**src/rtl/hazard_ctrl.sv**
```systemverilog
// Hazard and sequencing controller for the 5-stage MIPS core: load-use stalls,
// taken-branch flushes, multiply/divide unit issue/busy tracking and a stall counter.
module hazard_ctrl #(
  parameter int MUL_CYCLES = 4,
  parameter int DIV_CYCLES = 32,
  parameter int CNT_W      = 6
) (
  input  logic        clk,
  input  logic        reset,
  input  logic [4:0]  ID_Rs,
  input  logic [4:0]  ID_Rt,
  input  logic        ID_UsesRs,
  input  logic        ID_UsesRt,
  input  logic        ID_EX_MemRd,
  input  logic [4:0]  ID_EX_Rt,
  input  logic        ID_MdStart,
  input  logic        ID_IsDiv,
  input  logic        ID_MdRead,
  input  logic        EX_BranchTaken,
  output logic        PC_Wr,
  output logic        IF_ID_Wr,
  output logic        IF_ID_Flush,
  output logic        ID_EX_Flush,
  output logic        MD_Start,
  output logic        MD_Busy,
  output logic [31:0] StallCycles
);

  typedef enum logic {IDLE, BUSY} state_t;

  localparam logic [CNT_W-1:0] MUL_LOAD = CNT_W'(MUL_CYCLES - 1);
  localparam logic [CNT_W-1:0] DIV_LOAD = CNT_W'(DIV_CYCLES - 1);

  state_t           state_q, state_d;
  logic [CNT_W-1:0] busy_cnt_q, busy_cnt_d;
  logic [31:0]      stall_cnt_q, stall_cnt_d;

  logic load_use;
  logic md_hazard;
  logic md_busy;
  logic stall;
  logic md_issue;

  // Register 0 is never a real dependency, so a load into $0 never stalls.
  assign load_use = ID_EX_MemRd && (ID_EX_Rt != 5'd0) &&
                    ((ID_UsesRs && (ID_Rs == ID_EX_Rt)) ||
                     (ID_UsesRt && (ID_Rt == ID_EX_Rt)));

  assign md_busy   = (state_q == BUSY);
  assign md_hazard = (ID_MdStart || ID_MdRead) && md_busy;
  assign stall     = (load_use || md_hazard) && !EX_BranchTaken;

  // A squashed or stalled ID instruction must never start the MDU.
  assign md_issue = (state_q == IDLE) && ID_MdStart && !load_use &&
                    !EX_BranchTaken && !reset;

  assign stall_cnt_d = (stall && (stall_cnt_q != 32'hFFFF_FFFF)) ?
                       stall_cnt_q + 32'd1 : stall_cnt_q;

  always_ff @(posedge clk) begin
    if (reset) begin
      state_q     <= IDLE;
      busy_cnt_q  <= '0;
      stall_cnt_q <= '0;
    end else begin
      state_q     <= state_d;
      busy_cnt_q  <= busy_cnt_d;
      stall_cnt_q <= stall_cnt_d;
    end
  end

  // Busy counter holds remaining cycles minus one, so BUSY lasts exactly N cycles.
  always_comb begin
    state_d    = state_q;
    busy_cnt_d = busy_cnt_q;
    case (state_q)
      IDLE: begin
        if (md_issue) begin
          state_d    = BUSY;
          busy_cnt_d = ID_IsDiv ? DIV_LOAD : MUL_LOAD;
        end
      end
      BUSY: begin
        if (busy_cnt_q == '0) begin
          state_d = IDLE;
        end else begin
          busy_cnt_d = busy_cnt_q - CNT_W'(1);
        end
      end
      default: begin
        state_d    = IDLE;
        busy_cnt_d = '0;
      end
    endcase
  end

  always_comb begin
    PC_Wr       = 1'b1;
    IF_ID_Wr    = 1'b1;
    IF_ID_Flush = 1'b0;
    ID_EX_Flush = 1'b0;
    MD_Start    = md_issue;
    if (reset) begin
      PC_Wr       = 1'b0;
      IF_ID_Wr    = 1'b0;
      IF_ID_Flush = 1'b1;
      ID_EX_Flush = 1'b1;
    end else if (EX_BranchTaken) begin
      IF_ID_Flush = 1'b1;
      ID_EX_Flush = 1'b1;
    end else if (stall) begin
      PC_Wr       = 1'b0;
      IF_ID_Wr    = 1'b0;
      ID_EX_Flush = 1'b1;
    end
  end

  assign MD_Busy     = md_busy;
  assign StallCycles = stall_cnt_q;

endmodule

```
**config.mk**
```make
export PLATFORM = asap7
export DESIGN_NAME = hazard_ctrl
export DESIGN_NICKNAME = d
export VERILOG_FILES = /design/src/rtl/hazard_ctrl.sv
export SDC_FILE = /design/constraint.sdc
export NUM_CORES = 1
export LEC_CHECK = 0
export ABC_AREA = 1
export BUFFER_PORTS_ARGS = -buffer_cell BUFx2_ASAP7_75t_R
export CAP_MARGIN = 40
export CORE_MARGIN = 1
export CORE_UTILIZATION = 25
export CORNER = BC
export CTS_CLUSTER_SIZE = 8
export DETAILED_ROUTE_END_ITERATION = 10
export PLACE_DENSITY = 0.57
export SLEW_MARGIN = 5
export SYNTH_ARGS = -nofsm -noshare
export SYNTH_HDL_FRONTEND = slang
export SYNTH_SLANG_ARGS = --single-unit
```
**constraint.sdc**
```tcl
# times in ps, capacitances in fF
create_clock -name clk -period 246 [get_ports clk]
set_input_delay 49.2 -clock clk [delete_from_list [all_inputs] [get_ports clk]]
set_output_delay 49.2 -clock clk [all_outputs]
set_load 1 [all_outputs]
```
# Word-level counts from Yosys, hierarchy flattened
# Cells that the tools add are included.
# W data, S select, Z words.
dict set report word_totals {
  input_bits 24
  elab_cells 46
  regBits 39
  output_inout_bits 38
}
dict set report op_classes {
  n_mux 15
  n_eq_ne 5
  addsub 2
  n_reduce_logical 20
  bitwise_logic 1
}
# op count
set op_table {}
lappend op_table {{$add A32 B1 Y32 const B} 1}
lappend op_table {{$ne A32 B32 Y1 const B} 1}
lappend op_table {{$mux W6} 2}
lappend op_table {{$pmux W6 S2} 1}
lappend op_table {{$logic_and A1 B1 Y1} 11}
lappend op_table {{$eq A5 B5 Y1} 2}
lappend op_table {{$mux W1} 10}
lappend op_table {{$logic_not A6 Y1} 1}
lappend op_table {{$sub A6 B1 Y6 const B} 1}
lappend op_table {{$mux W5} 1}
lappend op_table {{$reduce_bool A5 Y1} 1}
lappend op_table {{$ne A2 B2 Y1 const B} 2}
lappend op_table {{$logic_not A1 Y1} 3}
lappend op_table {{$logic_or A1 B1 Y1} 3}
lappend op_table {{$pmux W1 S2} 1}
lappend op_table {{$reduce_and A2 Y1} 1}
lappend op_table {{$not A1 Y1} 1}

# Logic depth before layout (Yosys ltp)
# Gate-level depths: netlist of run 1.
dict set report depth {
  word_depth 10
  mapped_depth 11
  depth_no_buf 11
}

# Worst setup path after synthesis of run 1
# OpenSTA, ideal clock, no wires.
dict set report synth_path {
  path_type {input to output}
  start {in ID_EX_Rt[3]}
  end {out PC_Wr}
  required_ps 196.8
  t_arrival_ps 203.2
  cell_stages 10
  path_slack_ps -6.4
  cell_sequence {INVx1 > NAND2x1 > NAND2x1 > NOR2x1 > NAND3x1 > AOI21x1 > OAI21x1 > BUFx2 > AND2x2 > BUFx2}
}
dict set report synth_via {
  elab_chain_cells 9
}
# item line_no
set synth_rtl {}
lappend synth_rtl {{from (decl)} 15} ;# input logic [4:0] ID_EX_Rt,
lappend synth_rtl {{$eq A5 B5 Y1, on equally long branches} {46, 47}}
lappend synth_rtl {{$logic_and A1 B1 Y1, on equally long branches} {46, 47}}
lappend synth_rtl {{$logic_or A1 B1 Y1} 46} ;# ((ID_UsesRs && (ID_Rs == ID_EX_Rt)) ||
lappend synth_rtl {{$logic_and A1 B1 Y1 *} 45} ;# assign load_use = ID_EX_MemRd && (ID_EX_Rt != 5'd0) &&
lappend synth_rtl {{$logic_or A1 B1 Y1 *} 51} ;# assign stall = (load_use || md_hazard) && !EX_BranchTaken;
lappend synth_rtl {{$logic_and A1 B1 Y1 *} 51}
lappend synth_rtl {{$mux W1 * (3 in series)} -}
lappend synth_rtl {{to (decl)} 20} ;# output logic PC_Wr,
# Every way passes the cells marked *; elsewhere a longest branch is shown, timed or not.

# Worst setup path after layout of run 1
dict set report layout_path {
  start {reg state_q (netlist: MD_Busy)}
  end {out PC_Wr}
}
dict set report layout_via {
  elab_chain_cells 6
}
# item line_no
set layout_rtl {}
lappend layout_rtl {{from (decl)} 34} ;# state_t state_q, state_d;
lappend layout_rtl {{from (signal assigned)} 66} ;# state_q <= state_d;
lappend layout_rtl {{$logic_and A1 B1 Y1} 50} ;# assign md_hazard = (ID_MdStart || ID_MdRead) && md_busy;
lappend layout_rtl {{$logic_or A1 B1 Y1} 51}
lappend layout_rtl {{$logic_and A1 B1 Y1} 51}
lappend layout_rtl {{$mux W1} 111} ;# end else if (stall) begin
lappend layout_rtl {{$mux W1} 108} ;# end else if (EX_BranchTaken) begin
lappend layout_rtl {{$mux W1} 103} ;# if (reset) begin
# No other way between the ends.

==> results of run 1 <==
## cells in the mapped netlist, types with 4 or more instances
| library cell | n |
|---|---|
| NOR2x2 | 4 |
| AO21x1 | 5 |
| NAND3x1 | 7 |
| AOI21x1 | 43 |
| DFFHQNx1 | 39 |
| BUFx2 | 10 |
| OAI21x1 | 38 |
| AND4x1 | 4 |
| NAND2x2 | 32 |
| INVx1 | 52 |
| XOR2x2 | 30 |
| AND2x2 | 13 |
| AND3x1 | 7 |
| NOR2x1 | 34 |
| NAND2x1 | 26 |
## cells by family after synthesis
group,count (synthesis),share of synthesized area [%]
AOI/OAI and AO/OA,91,22.82
buffers and inverters,68,8.769
and+or+nand+nor,134,32.23
xor gates and xnor gates,33,11.49
DFF,39,24.69
## per-layer routing
layer / up-vias / global-route usage (%) / share of wire, %
M7: - / 0 / 0
M6: 0 / 0 / 0
M5: 0 / 1.344 / 2.9
M4: 24 / 2.247 / 8.6
M3: 110 / 8.997 / 45
M2: 1619 / 10.76 / 43
M1: 1277 / - / -
## through the flow
stage                     std cells  utilization, %  total power [uW]  hold slack, ps  area, um^2
after CTS                       528           30.07             494.0           35.42       53.70
after global routing            528           30.08             504.5           35.07       53.73
final                           528           30.08             487.8           34.64       53.73
after floorplan                 365               -             324.5           35.34       46.10
after detailed placement        520           29.60             341.0           37.27       52.87
after global placement          520           29.60             340.5           36.29       52.87
## sequential cells by signal, indices dropped and copies added, names as in the netlist
register,cells
StallCycles,32
MD_Busy,1
busy_cnt_q,6
## cell type report
class	instances	area, um^2
fill	817	124.9
multi-input combinational	258	30.65
sequential	39	11.37
timing repair buffer	72	5.672
tap	98	2.858
inverter	53	2.362
clock buffer	8	0.8165
## path summary, 6_finish.rpt
kind / from / to / slack [ps] / cells after the start
setup / recovery: MD_Busy$_SDFF_PP0_ / PC_Wr / 11 / 5
hold / removal: reset / busy_cnt_q[4]$_SDFFE_PP0P_ / 35 / 4
setup reg to reg: StallCycles[1]$_SDFFE_PP0P_ / StallCycles[12]$_SDFFE_PP0P_ / 11 / 11
hold reg to reg: busy_cnt_q[5]$_SDFFE_PP0P_ / busy_cnt_q[5]$_SDFFE_PP0P_ / 37 / 1
## what timing repair did
action                                 4_1_cts  5_1_grt
setup endpoints to repair                    2       12
gates cloned                                 0        0
resized for setup                            1        1
endpoints found under the hold margin        0        0
pin swaps                                    0        1
## where the power goes
part	switching (uW)	internal, uW
Sequential	3.63	243
Clock	82.9	73.5
Combinational	48.0	37.0
## critical path: stages, from the launching register on
cell	delay, ps
DFFHQNx1	49
INVx2	21
OA21x2	21
OAI21x1	14
AND2x2	22
BUFx2	14
## layout by cell type, fill, tap and decap left out, drive strengths merged
cell type   n
INV        53
AND2       14
AOI21      43
AND3        7
AO21        5
AND4        4
OAI21      38
NAND2      58
XNOR2       3
NOR2       38
NOR3        3
NAND3       7
OR4         3
OA21        3
BUF        80
DFFHQN     39
AOI211      1
OAI22       1
XOR2       30
==> metrics.md, run 1 <==
| Metric | Value |
|---|---|
| Total grt overflow | `0` |
| Synth area leader | `DFFHQNx1` |
| M4 wire len | `78 um` |
| Syn Nets | `389` |
| Final Hold Fails | `0` |
| Mapped Cells | `365` |
| Via count | `3030` |
| GRT Total Usage | `4.782%` |
| Root Buffer | `BUFx4` |
| Initial cell density of the core | `25.79%` |
| Worst EP arrival | `186 ps` |
| Peak supply drop | `2676 uV` |
| Async S/R FF share, synth | `0%` |
| Register area share after synthesis | `24.69%` |
| Pin count of the biggest net entering global routing | `38` |
| Cell Area, Synth | `46.06 um^2` |
| Vias in the first global route | `3041` |
| Yosys reg bits | `39` |
| M2 WL | `391 um` |
| Final net count | `453` |
| CTS clk-pin slew, worst paths | `17 ps` |
| # diodes | `0` |
| Final Critical Period | `235.2 ps` |
| Worst setup SP type | `flop` |
| Achievable clock frequency | `4251 MHz` |
| # clock sinks | `39` |
| # port buffers | `61` |
| Wire length per cell | `1.710 um` |
| Slew headroom | `58.84%` |
| Core footprint | `178.6 um^2` |
| Setup_tns | `0 ps` |
| WL M3 | `405 um` |
| Die H | `15.57 um` |
| DRT Pass-1 Iters | `2` |
| Clk_skew | `2.805 ps` |
| Worst slack, placed | `6.649 ps` |
| Worst Setup End Kind | `output port` |
| Top FF cell, synth | `DFFHQNx1` |
| Final Max Slew Viols | `0` |
| Setup repair bufs after CTS | `0` |
| Drc violations | `0` |
| Layout cell share with drive strength beyond 1 | `39.30%` |
| Mean Syn Cell Area | `0.1262 um^2` |
| RSZ-0062 raised after global routing | `no` |
| Area delta synth->final | `16.65%` |
| Top-Level Pins | `62` |
| GP Congestion | `0.5517` |
| CTS tree | `built` |
| Outcome | `finished, final reports clean` |
| Leak | `0.03447 uW` |
| DRC marker count from the first detailed-route iteration | `27` |
| Tcrit/Tclk final | `95.63%` |
| Die area | `242.5 um^2` |
| PD cells | `9079 nW/um^2` |
| Tightest Hold Check Type | `primary input to flop` |
| Post-DR vias/cell | `5.739` |
| CTS H-tree lvls | `2` |
| Worst Slack Setup Final | `10.76 ps` |
| Clock buffer count from CTS | `5` |
| Slew at the pin closest to its max-slew limit | `131.7 ps` |
| CP Max Fanout | `7` |
| Die W | `15.57 um` |
| First-pass GRT wire length | `1507 um` |
| Dominant cells by area after synthesis | `DFFHQNx1 25%, AOI21x1 11%, XOR2x2 10%` |
| CP required | `197 ps` |
| Yosys warns | `1` |
| Max clock buf depth | `2` |
| WL final | `903 um` |
| Post-route ant nets | `0` |
| # hold bufs at CTS | `0` |
| Cell row count | `49` |
| Endpoints failing setup | `0` |
| Maxcap violations | `0` |
| Setup CP Type | `flop to output port` |
| Area share of the largest cell type after synthesis | `24.69%` |
| Synth unique cells | `26` |
| DP HPWL | `710.2 um` |
| Worst-Skew Late Latency | `43 ps` |
No activity file was read; power rests on OpenSTA's default activity.
==> inputs of run 2 (changes only) <==
--- a/config.mk
+++ b/config.mk
@@ -13,7 +13,7 @@
 export CORNER = BC
 export CTS_CLUSTER_SIZE = 8
 export DETAILED_ROUTE_END_ITERATION = 10
-export PLACE_DENSITY = 0.57
+export PLACE_DENSITY = 0.56
 export SLEW_MARGIN = 5
 export SYNTH_ARGS = -nofsm -noshare
 export SYNTH_HDL_FRONTEND = slang
==> constraint.sdc (replaced) <==
# times in ps, capacitances in fF
create_clock -name clk -period 305 [get_ports clk]
set_input_delay 61 -clock clk [delete_from_list [all_inputs] [get_ports clk]]
set_output_delay 61 -clock clk [all_outputs]
set_load 1 [all_outputs]
==> metrics.md, run 2 (synthesized netlist as in run 1, its figures left out) <==
| Metric | Value |
|---|---|
| Worst Setup End Kind | `output port` |
| Post-route ant nets | `0 (unchanged)` |
| Leak | `0.03355 uW (-2.7%)` |
| Layout cell share with drive strength beyond 1 | `38.35% (-0.95 points)` |
| CP max-delay cell | `AND2x2` |
| Endpoints failing setup | `0 (unchanged)` |
| Post-DR vias/cell | `5.820 (+1.4%)` |
| CTS H-tree lvls | `2 (unchanged)` |
| CTS tree | `built` |
| Setup repair bufs after CTS | `0 (unchanged)` |
| Setup_tns | `0 ps (unchanged)` |
| # diodes | `0 (unchanged)` |
| DP HPWL | `696.1 um (-2.0%)` |
| Initial cell density of the core | `25.79% (unchanged)` |
| Clock buffer count from CTS | `5 (unchanged)` |
| Tcrit/Tclk final | `83.94%` |
| PostCTS Resize Cnt | `0 (-1)` |
| Slew headroom | `58.57% (-0.27 points)` |
| Setup crit start | `ID_EX_Rt[3]` |
| Worst hold start | `busy_cnt_q[5]$_SDFFE_PP0P_` |
| Achievable clock frequency | `3906 MHz` |
| Reg-to-reg slack, setup | `55 ps (+44 ps)` |
| GP Congestion | `0.5296 (-4.0%)` |
| CTS clk-pin slew, worst paths | `18 ps (about the same)` |
| Setup CP Type | `primary input to output port` |
| Final Max Slew Viols | `0 (unchanged)` |
| Total grt overflow | `0 (unchanged)` |
| Worst EP arrival | `195 ps (+9 ps)` |
| Vias in the first global route | `2948 (-3.1%)` |
| Clk_skew | `4.036 ps (+1.232 ps)` |
| Worst Slack Setup Final | `48.98 ps (+38.22 ps)` |
| First-pass GRT wire length | `1423 um (-5.6%)` |
| CP required | `244 ps (+47 ps)` |
| Reg-to-Reg Start | `StallCycles[0]$_SDFFE_PP0P_` |
| Slew at the pin closest to its max-slew limit | `132.6 ps (+0.8755 ps)` |
| Slowest stage delay, CP | `19 ps (-30 ps)` |
| Max reg flops | `32 (unchanged)` |
| Cell row count | `49 (unchanged)` |
| Worst slack, placed | `40.79 ps (+34.14 ps)` |
| Final Critical Period | `256.0 ps` |
| # clock sinks | `39 (unchanged)` |
| Final Hold Fails | `0 (unchanged)` |
| Die W | `15.57 um (unchanged)` |
| Placed Cells | `515 (-0.96%)` |
| Drc violations | `0 (unchanged)` |
| WL final | `884 um (-2.1%)` |
| Pin count of the biggest net entering global routing | `38 (unchanged)` |
| Top-Level Pins | `62 (unchanged)` |
| Leading cell types in the layout, fill and taps excluded | `63 x BUFx2, 52 x INVx1, 43 x AOI21x1` |
| PD cells | `7544 nW/um^2 (-17%)` |
| Cell family with most CP delay | `simple AND/OR/NAND/NOR gates` |
| Wire length per cell | `1.690 um (-1.2%)` |
| Core Util, Final | `29.76% (-0.33 points)` |
| Area delta synth->final | `15.39%` |
| Worst setup SP type | `primary input` |
| Final std cells w/o fill | `523 (-0.95%)` |
| Final net count | `448 (-1.1%)` |
| Maxcap violations | `0 (unchanged)` |
| # port buffers | `61 (unchanged)` |
| CP Max Fanout | `3 (-4)` |
| Worst-Skew Late Latency | `43 ps (about the same)` |
| GRT Total Usage | `4.501% (-0.28 points)` |
| Tightest Hold Check Type | `flop to flop` |
| CP Buf/Inv Count | `3 (+1)` |
| Die H | `15.57 um (unchanged)` |
| Via count | `3044 (+0.46%)` |
| # hold bufs at CTS | `0 (unchanged)` |
| RSZ-0062 raised after global routing | `no` |
| DRC marker count from the first detailed-route iteration | `21 (-22%)` |
| DRT Pass-1 Iters | `4 (+2)` |
| Crit-path cells | `BUFx2 > INVx1 > NAND2x1 > NAND2x1 > NOR2x1 > NAND3x1 > AOI21x1 > OAI21x1 > AND2x2 > BUFx2` |
| Max clock buf depth | `2 (unchanged)` |
| Root Buffer | `BUFx4` |
| Peak supply drop | `1810 uV (-32%)` |
| Leading cell type in the layout, fill and taps excluded | `BUFx2` |
| Outcome | `finished, final reports clean` |
| Core footprint | `178.6 um^2 (unchanged)` |
| Total power | `400.9 uW (-18%)` |
| Die area | `242.5 um^2 (unchanged)` |
## run 2: final cells by class
| class | count | area (um^2) |
|---|---|---|
| clock buffers | 8 | 0.8894 |
| inverters | 53 | 2.347 |
| well taps | 98 | 2.858 |
| flip-flops and latches | 39 | 11.37 |
| repair buffers | 67 | 5.030 |
| fillers | 829 | 125.5 |
| multi-input cells | 258 | 30.65 |
## run 2: routing by layer
layer	vias to the layer above	GRT usage [%]	routed length, um
M7	-	0	0
M6	0	0	0
M3	128	8.439	400
M4	30	2.150	79
M2	1619	10.08	379
M1	1267	-	-
M5	0	1.327	24
## run 2: worst paths after layout
path | endpoint | depth (start not counted)
hold / removal | busy_cnt_q[5]$_SDFFE_PP0P_ | 1
hold reg to reg | busy_cnt_q[5]$_SDFFE_PP0P_ | 1
setup / recovery | PC_Wr | 10
setup reg to reg | StallCycles[7]$_SDFFE_PP0P_ | 11
## run 2: where the power goes
| part | internal, uW | leakage [uW] | total (uW) | switching (uW) |
|---|---|---|---|---|
| Clock | 69.7 | 0.000696 | 136 | 65.8 |
| Combinational | 28.6 | 0.0264 | 66.7 | 38.1 |
| Sequential | 196 | 0.00642 | 199 | 3.05 |
| Total | 294 | 0.0335 | 401 | 107 |
## run 2: per-stage QoR
| stage | hold WS [ps] | instance area (um^2) |
|---|---|---|
| floorplan | 35.34 | 46.06 |
| finish | 36.41 | 53.14 |
| global route | 38.61 | 53.14 |
| global placement | 36.25 | 52.25 |
| CTS | 36.95 | 53.14 |
| detailed placement | 36.64 | 52.25 |
==> inputs of run 3 (changes only) <==
--- a/config.mk
+++ b/config.mk
@@ -5,7 +5,7 @@
 export SDC_FILE = /design/constraint.sdc
 export NUM_CORES = 1
 export LEC_CHECK = 0
-export ABC_AREA = 1
+export ABC_AREA = 0
 export BUFFER_PORTS_ARGS = -buffer_cell BUFx2_ASAP7_75t_R
 export CAP_MARGIN = 40
 export CORE_MARGIN = 1
@@ -13,7 +13,7 @@
 export CORNER = BC
 export CTS_CLUSTER_SIZE = 8
 export DETAILED_ROUTE_END_ITERATION = 10
-export PLACE_DENSITY = 0.56
+export PLACE_DENSITY = 0.57
 export SLEW_MARGIN = 5
 export SYNTH_ARGS = -nofsm -noshare
 export SYNTH_HDL_FRONTEND = slang
==> constraint.sdc (replaced) <==
# times in ps, capacitances in fF
create_clock -name clk -period 243 [get_ports clk]
set_input_delay 48.6 -clock clk [delete_from_list [all_inputs] [get_ports clk]]
set_output_delay 48.6 -clock clk [all_outputs]
set_load 1 [all_outputs]
==> metrics.md, run 3 <==
| Metric | Value |
|---|---|
| Sequential share of power | `50.6% (+1.0 points)` |
| PD cells | `10660 nW/um^2 (+41%)` |
| # hold bufs at CTS | `0 (unchanged)` |
| Clk pwr share | `36.2% (+2.4 points)` |
| Async S/R FF share, synth | `0% (unchanged)` |
| CTS tree | `built` |
| Total grt overflow | `0 (unchanged)` |
| CP Max Fanout | `7 (+4)` |
| Post-route ant nets | `0 (unchanged)` |
| Syn Nets | `314 (-19%)` |
| Hold WS | `38.71 ps (+2.302 ps)` |
| Worst slack, placed | `9.446 ps (-31.34 ps)` |
| Final Max Slew Viols | `0 (unchanged)` |
| CTS H-tree lvls | `2 (unchanged)` |
| Worst setup SP type | `flop` |
| Cell row count | `44 (-10%)` |
| Synth unique cells | `33 (+27%)` |
| Slew headroom | `83.18% (+25 points)` |
| Endpoints failing setup | `0 (unchanged)` |
| Slew at the pin closest to its max-slew limit | `53.83 ps (-78.75 ps)` |
| GRT Total Usage | `5.336% (+0.84 points)` |
| GP Congestion | `0.5349 (+1.0%)` |
| PostCTS Resize Cnt | `0 (unchanged)` |
| Area share of the largest cell type after synthesis | `31.40% (+6.7 points)` |
| Initial cell density of the core | `25.43% (-0.36 points)` |
| DP HPWL | `673.5 um (-3.2%)` |
| Crit-path cells | `OR5x1 > OR4x1 > BUFx6f > OR5x1 > OR5x1 > AOI211x1` |
| Commonest cells in the synthesized netlist | `41 x INVx1, 39 x DFFHQNx1, 24 x AND3x1, 21 x AO21x1, 19 x OR3x1` |
| Psw | `119.6 uW (+12%)` |
| Comb power frac | `13.2% (-3.4 points)` |
| Slowest stage delay, CP | `43 ps (+24 ps)` |
| Cell Area, Synth | `36.22 um^2 (-21%)` |
| Clock buffer count from CTS | `5 (unchanged)` |
| Leak | `0.03038 uW (-9.4%)` |
| Yosys reg bits | `39 (unchanged)` |
| Leading cell type in the layout, fill and taps excluded | `BUFx2` |
| CP Buf/Inv Count | `1 (-2)` |
| RSZ-0062 raised after global routing | `no` |
| Core footprint | `142.4 um^2 (-20%)` |
| Area after DPL | `44.75 um^2 (-14%)` |
| Vias in the first global route | `2848 (-3.4%)` |
| Peak supply drop | `2570 uV (+42%)` |
| Mean Syn Cell Area | `0.1249 um^2 (-1.0%)` |
| Root Buffer | `BUFx4` |
| Tightest Hold Check Type | `flop to flop` |
| Layout cell share with drive strength beyond 1 | `41.18% (+2.8 points)` |
| Clk_skew | `3.110 ps (-0.9262 ps)` |
| Die W | `14.04 um (-9.9%)` |
| CP required | `274 ps (+30 ps)` |
| Leading cell types in the layout, fill and taps excluded | `61 x BUFx2, 41 x INVx1, 39 x DFFHQNx1` |
| DRT Pass-1 Iters | `4 (unchanged)` |
| FILL cells | `663 (-20%)` |
| Synth area leader | `DFFHQNx1` |
| Maxcap violations | `0 (unchanged)` |
| Die area | `197.0 um^2 (-19%)` |
| CTS clk-pin slew, worst paths | `19 ps (about the same)` |
| Post-route cell area | `45.68 um^2 (-14%)` |
| Yosys warns | `1 (unchanged)` |
| Tcrit/Tclk final | `96.63%` |
| Drc violations | `0 (unchanged)` |
| # diodes | `0 (unchanged)` |
| Most frequent cell after synthesis | `INVx1` |
| Worst-Skew Late Latency | `43 ps (about the same)` |
| Setup repair bufs after CTS | `0 (unchanged)` |
| Worst Slack Setup Final | `8.186 ps (-40.80 ps)` |
| Pin count of the biggest net entering global routing | `21 (-45%)` |
| # port buffers | `61 (unchanged)` |
| Final net count | `397 (-11%)` |
| Wire length per cell | `1.812 um (+7.2%)` |
| CP max-delay cell | `DFFHQNx1` |
| Die H | `14.04 um (-9.9%)` |
| Max reg flops | `32 (unchanged)` |
| DRC marker count from the first detailed-route iteration | `46 (+120%)` |
| Top FF cell, synth | `DFFHQNx1` |
| Dominant cells by area after synthesis | `DFFHQNx1 31%, AND3x1 5.8%, AO31x2 5.8%` |
| Mapped Cells | `290 (-21%)` |
| WL final | `837 um (-5.3%)` |
| Final Hold Fails | `0 (unchanged)` |
| Worst Setup End Kind | `flop` |
| Final Critical Period | `234.8 ps` |
| Via count | `2947 (-3.2%)` |
| Internal power component | `367.4 uW (+25%)` |
| Cell family with most CP delay | `simple AND/OR/NAND/NOR gates` |
| Core Util, Final | `32.07% (+2.3 points)` |
| Max clock buf depth | `2 (unchanged)` |
| Sw Ratio | `24.56% (-2.1 points)` |
| # clock sinks | `39 (unchanged)` |
| Outcome | `finished, final reports clean` |
| Setup CP Type | `flop to flop` |
| Top-Level Pins | `62 (unchanged)` |
| Most common cell on crit path | `OR5x1` |
| First-pass GRT wire length | `1348 um (-5.3%)` |
| Worst EP arrival | `266 ps (+71 ps)` |
| Achievable clock frequency | `4259 MHz` |
| Area delta synth->final | `26.13%` |
| Register area share after synthesis | `31.40% (+6.7 points)` |
| Post-DR vias/cell | `6.379 (+9.6%)` |
[run 3: worst paths after layout]
path                                     start                           end  slack [ps]  cells after the start
setup / recovery   StallCycles[3]$_SDFFE_PP0P_  StallCycles[24]$_SDFFE_PP0P_           8                      6
hold / removal    StallCycles[31]$_SDFFE_PP0P_  StallCycles[31]$_SDFFE_PP0P_          39                      1
setup reg to reg   StallCycles[3]$_SDFFE_PP0P_  StallCycles[24]$_SDFFE_PP0P_           8                      6
hold reg to reg   StallCycles[31]$_SDFFE_PP0P_  StallCycles[31]$_SDFFE_PP0P_          39                      1
[run 3: power by group through the flow]
stage	clock, uW	combinational, uW	sequential, uW
final	176	64.5	246
after global routing	187	67.4	246
after CTS	178	64.8	247
after detailed placement	0	64.7	256
after global placement	0	64.3	256
after floorplan	0	46.8	256
[run 3: stage by stage]
stage                     total power [uW]  cells  setup TNS [ps]
final                                487.0    462               0
after global routing                 500.5    462               0
after CTS                            489.3    462               0
after detailed placement             320.5    454               0
after global placement               320.0    454               0
after floorplan                      302.4    290          -66.49
[run 3: final cells by class]
class,count,area [um^2],share of cell area (%)
Multi-Input combinational cell,192,21.45,46.95
Sequential cell,39,11.37,24.90
Timing Repair Buffer,94,7.567,16.57
Tap cell,88,2.566,5.618
Inverter,41,1.793,3.926
Clock buffer,7,0.8602,1.883
Clock inverter,1,0.07290,0.1596
[run 3: layer usage]
metal  global-route usage, %  wire [um]
M3                     10.27        392
M6                         0          0
M4                     2.927         95
M5                     1.061         12
M2                     11.71        337
M7                         0          0
[run 3: worst register-to-register path: stages (launching register included)]
cell and delay, ps:
DFFHQNx1 43, OR5x1 40, OR4x1 33, BUFx6f 18, OR5x1 42, OR5x1 36, AOI211x1 11
[run 3: cell families after synthesis]
group / after synthesis / synth area share (%)
XOR/XNOR: 10 / 4.428
buffers and inverters: 59 / 9.380
AND/OR/NAND/NOR: 113 / 30.03
flip-flops: 39 / 31.40
AO/OA/AOI/OAI: 69 / 24.76
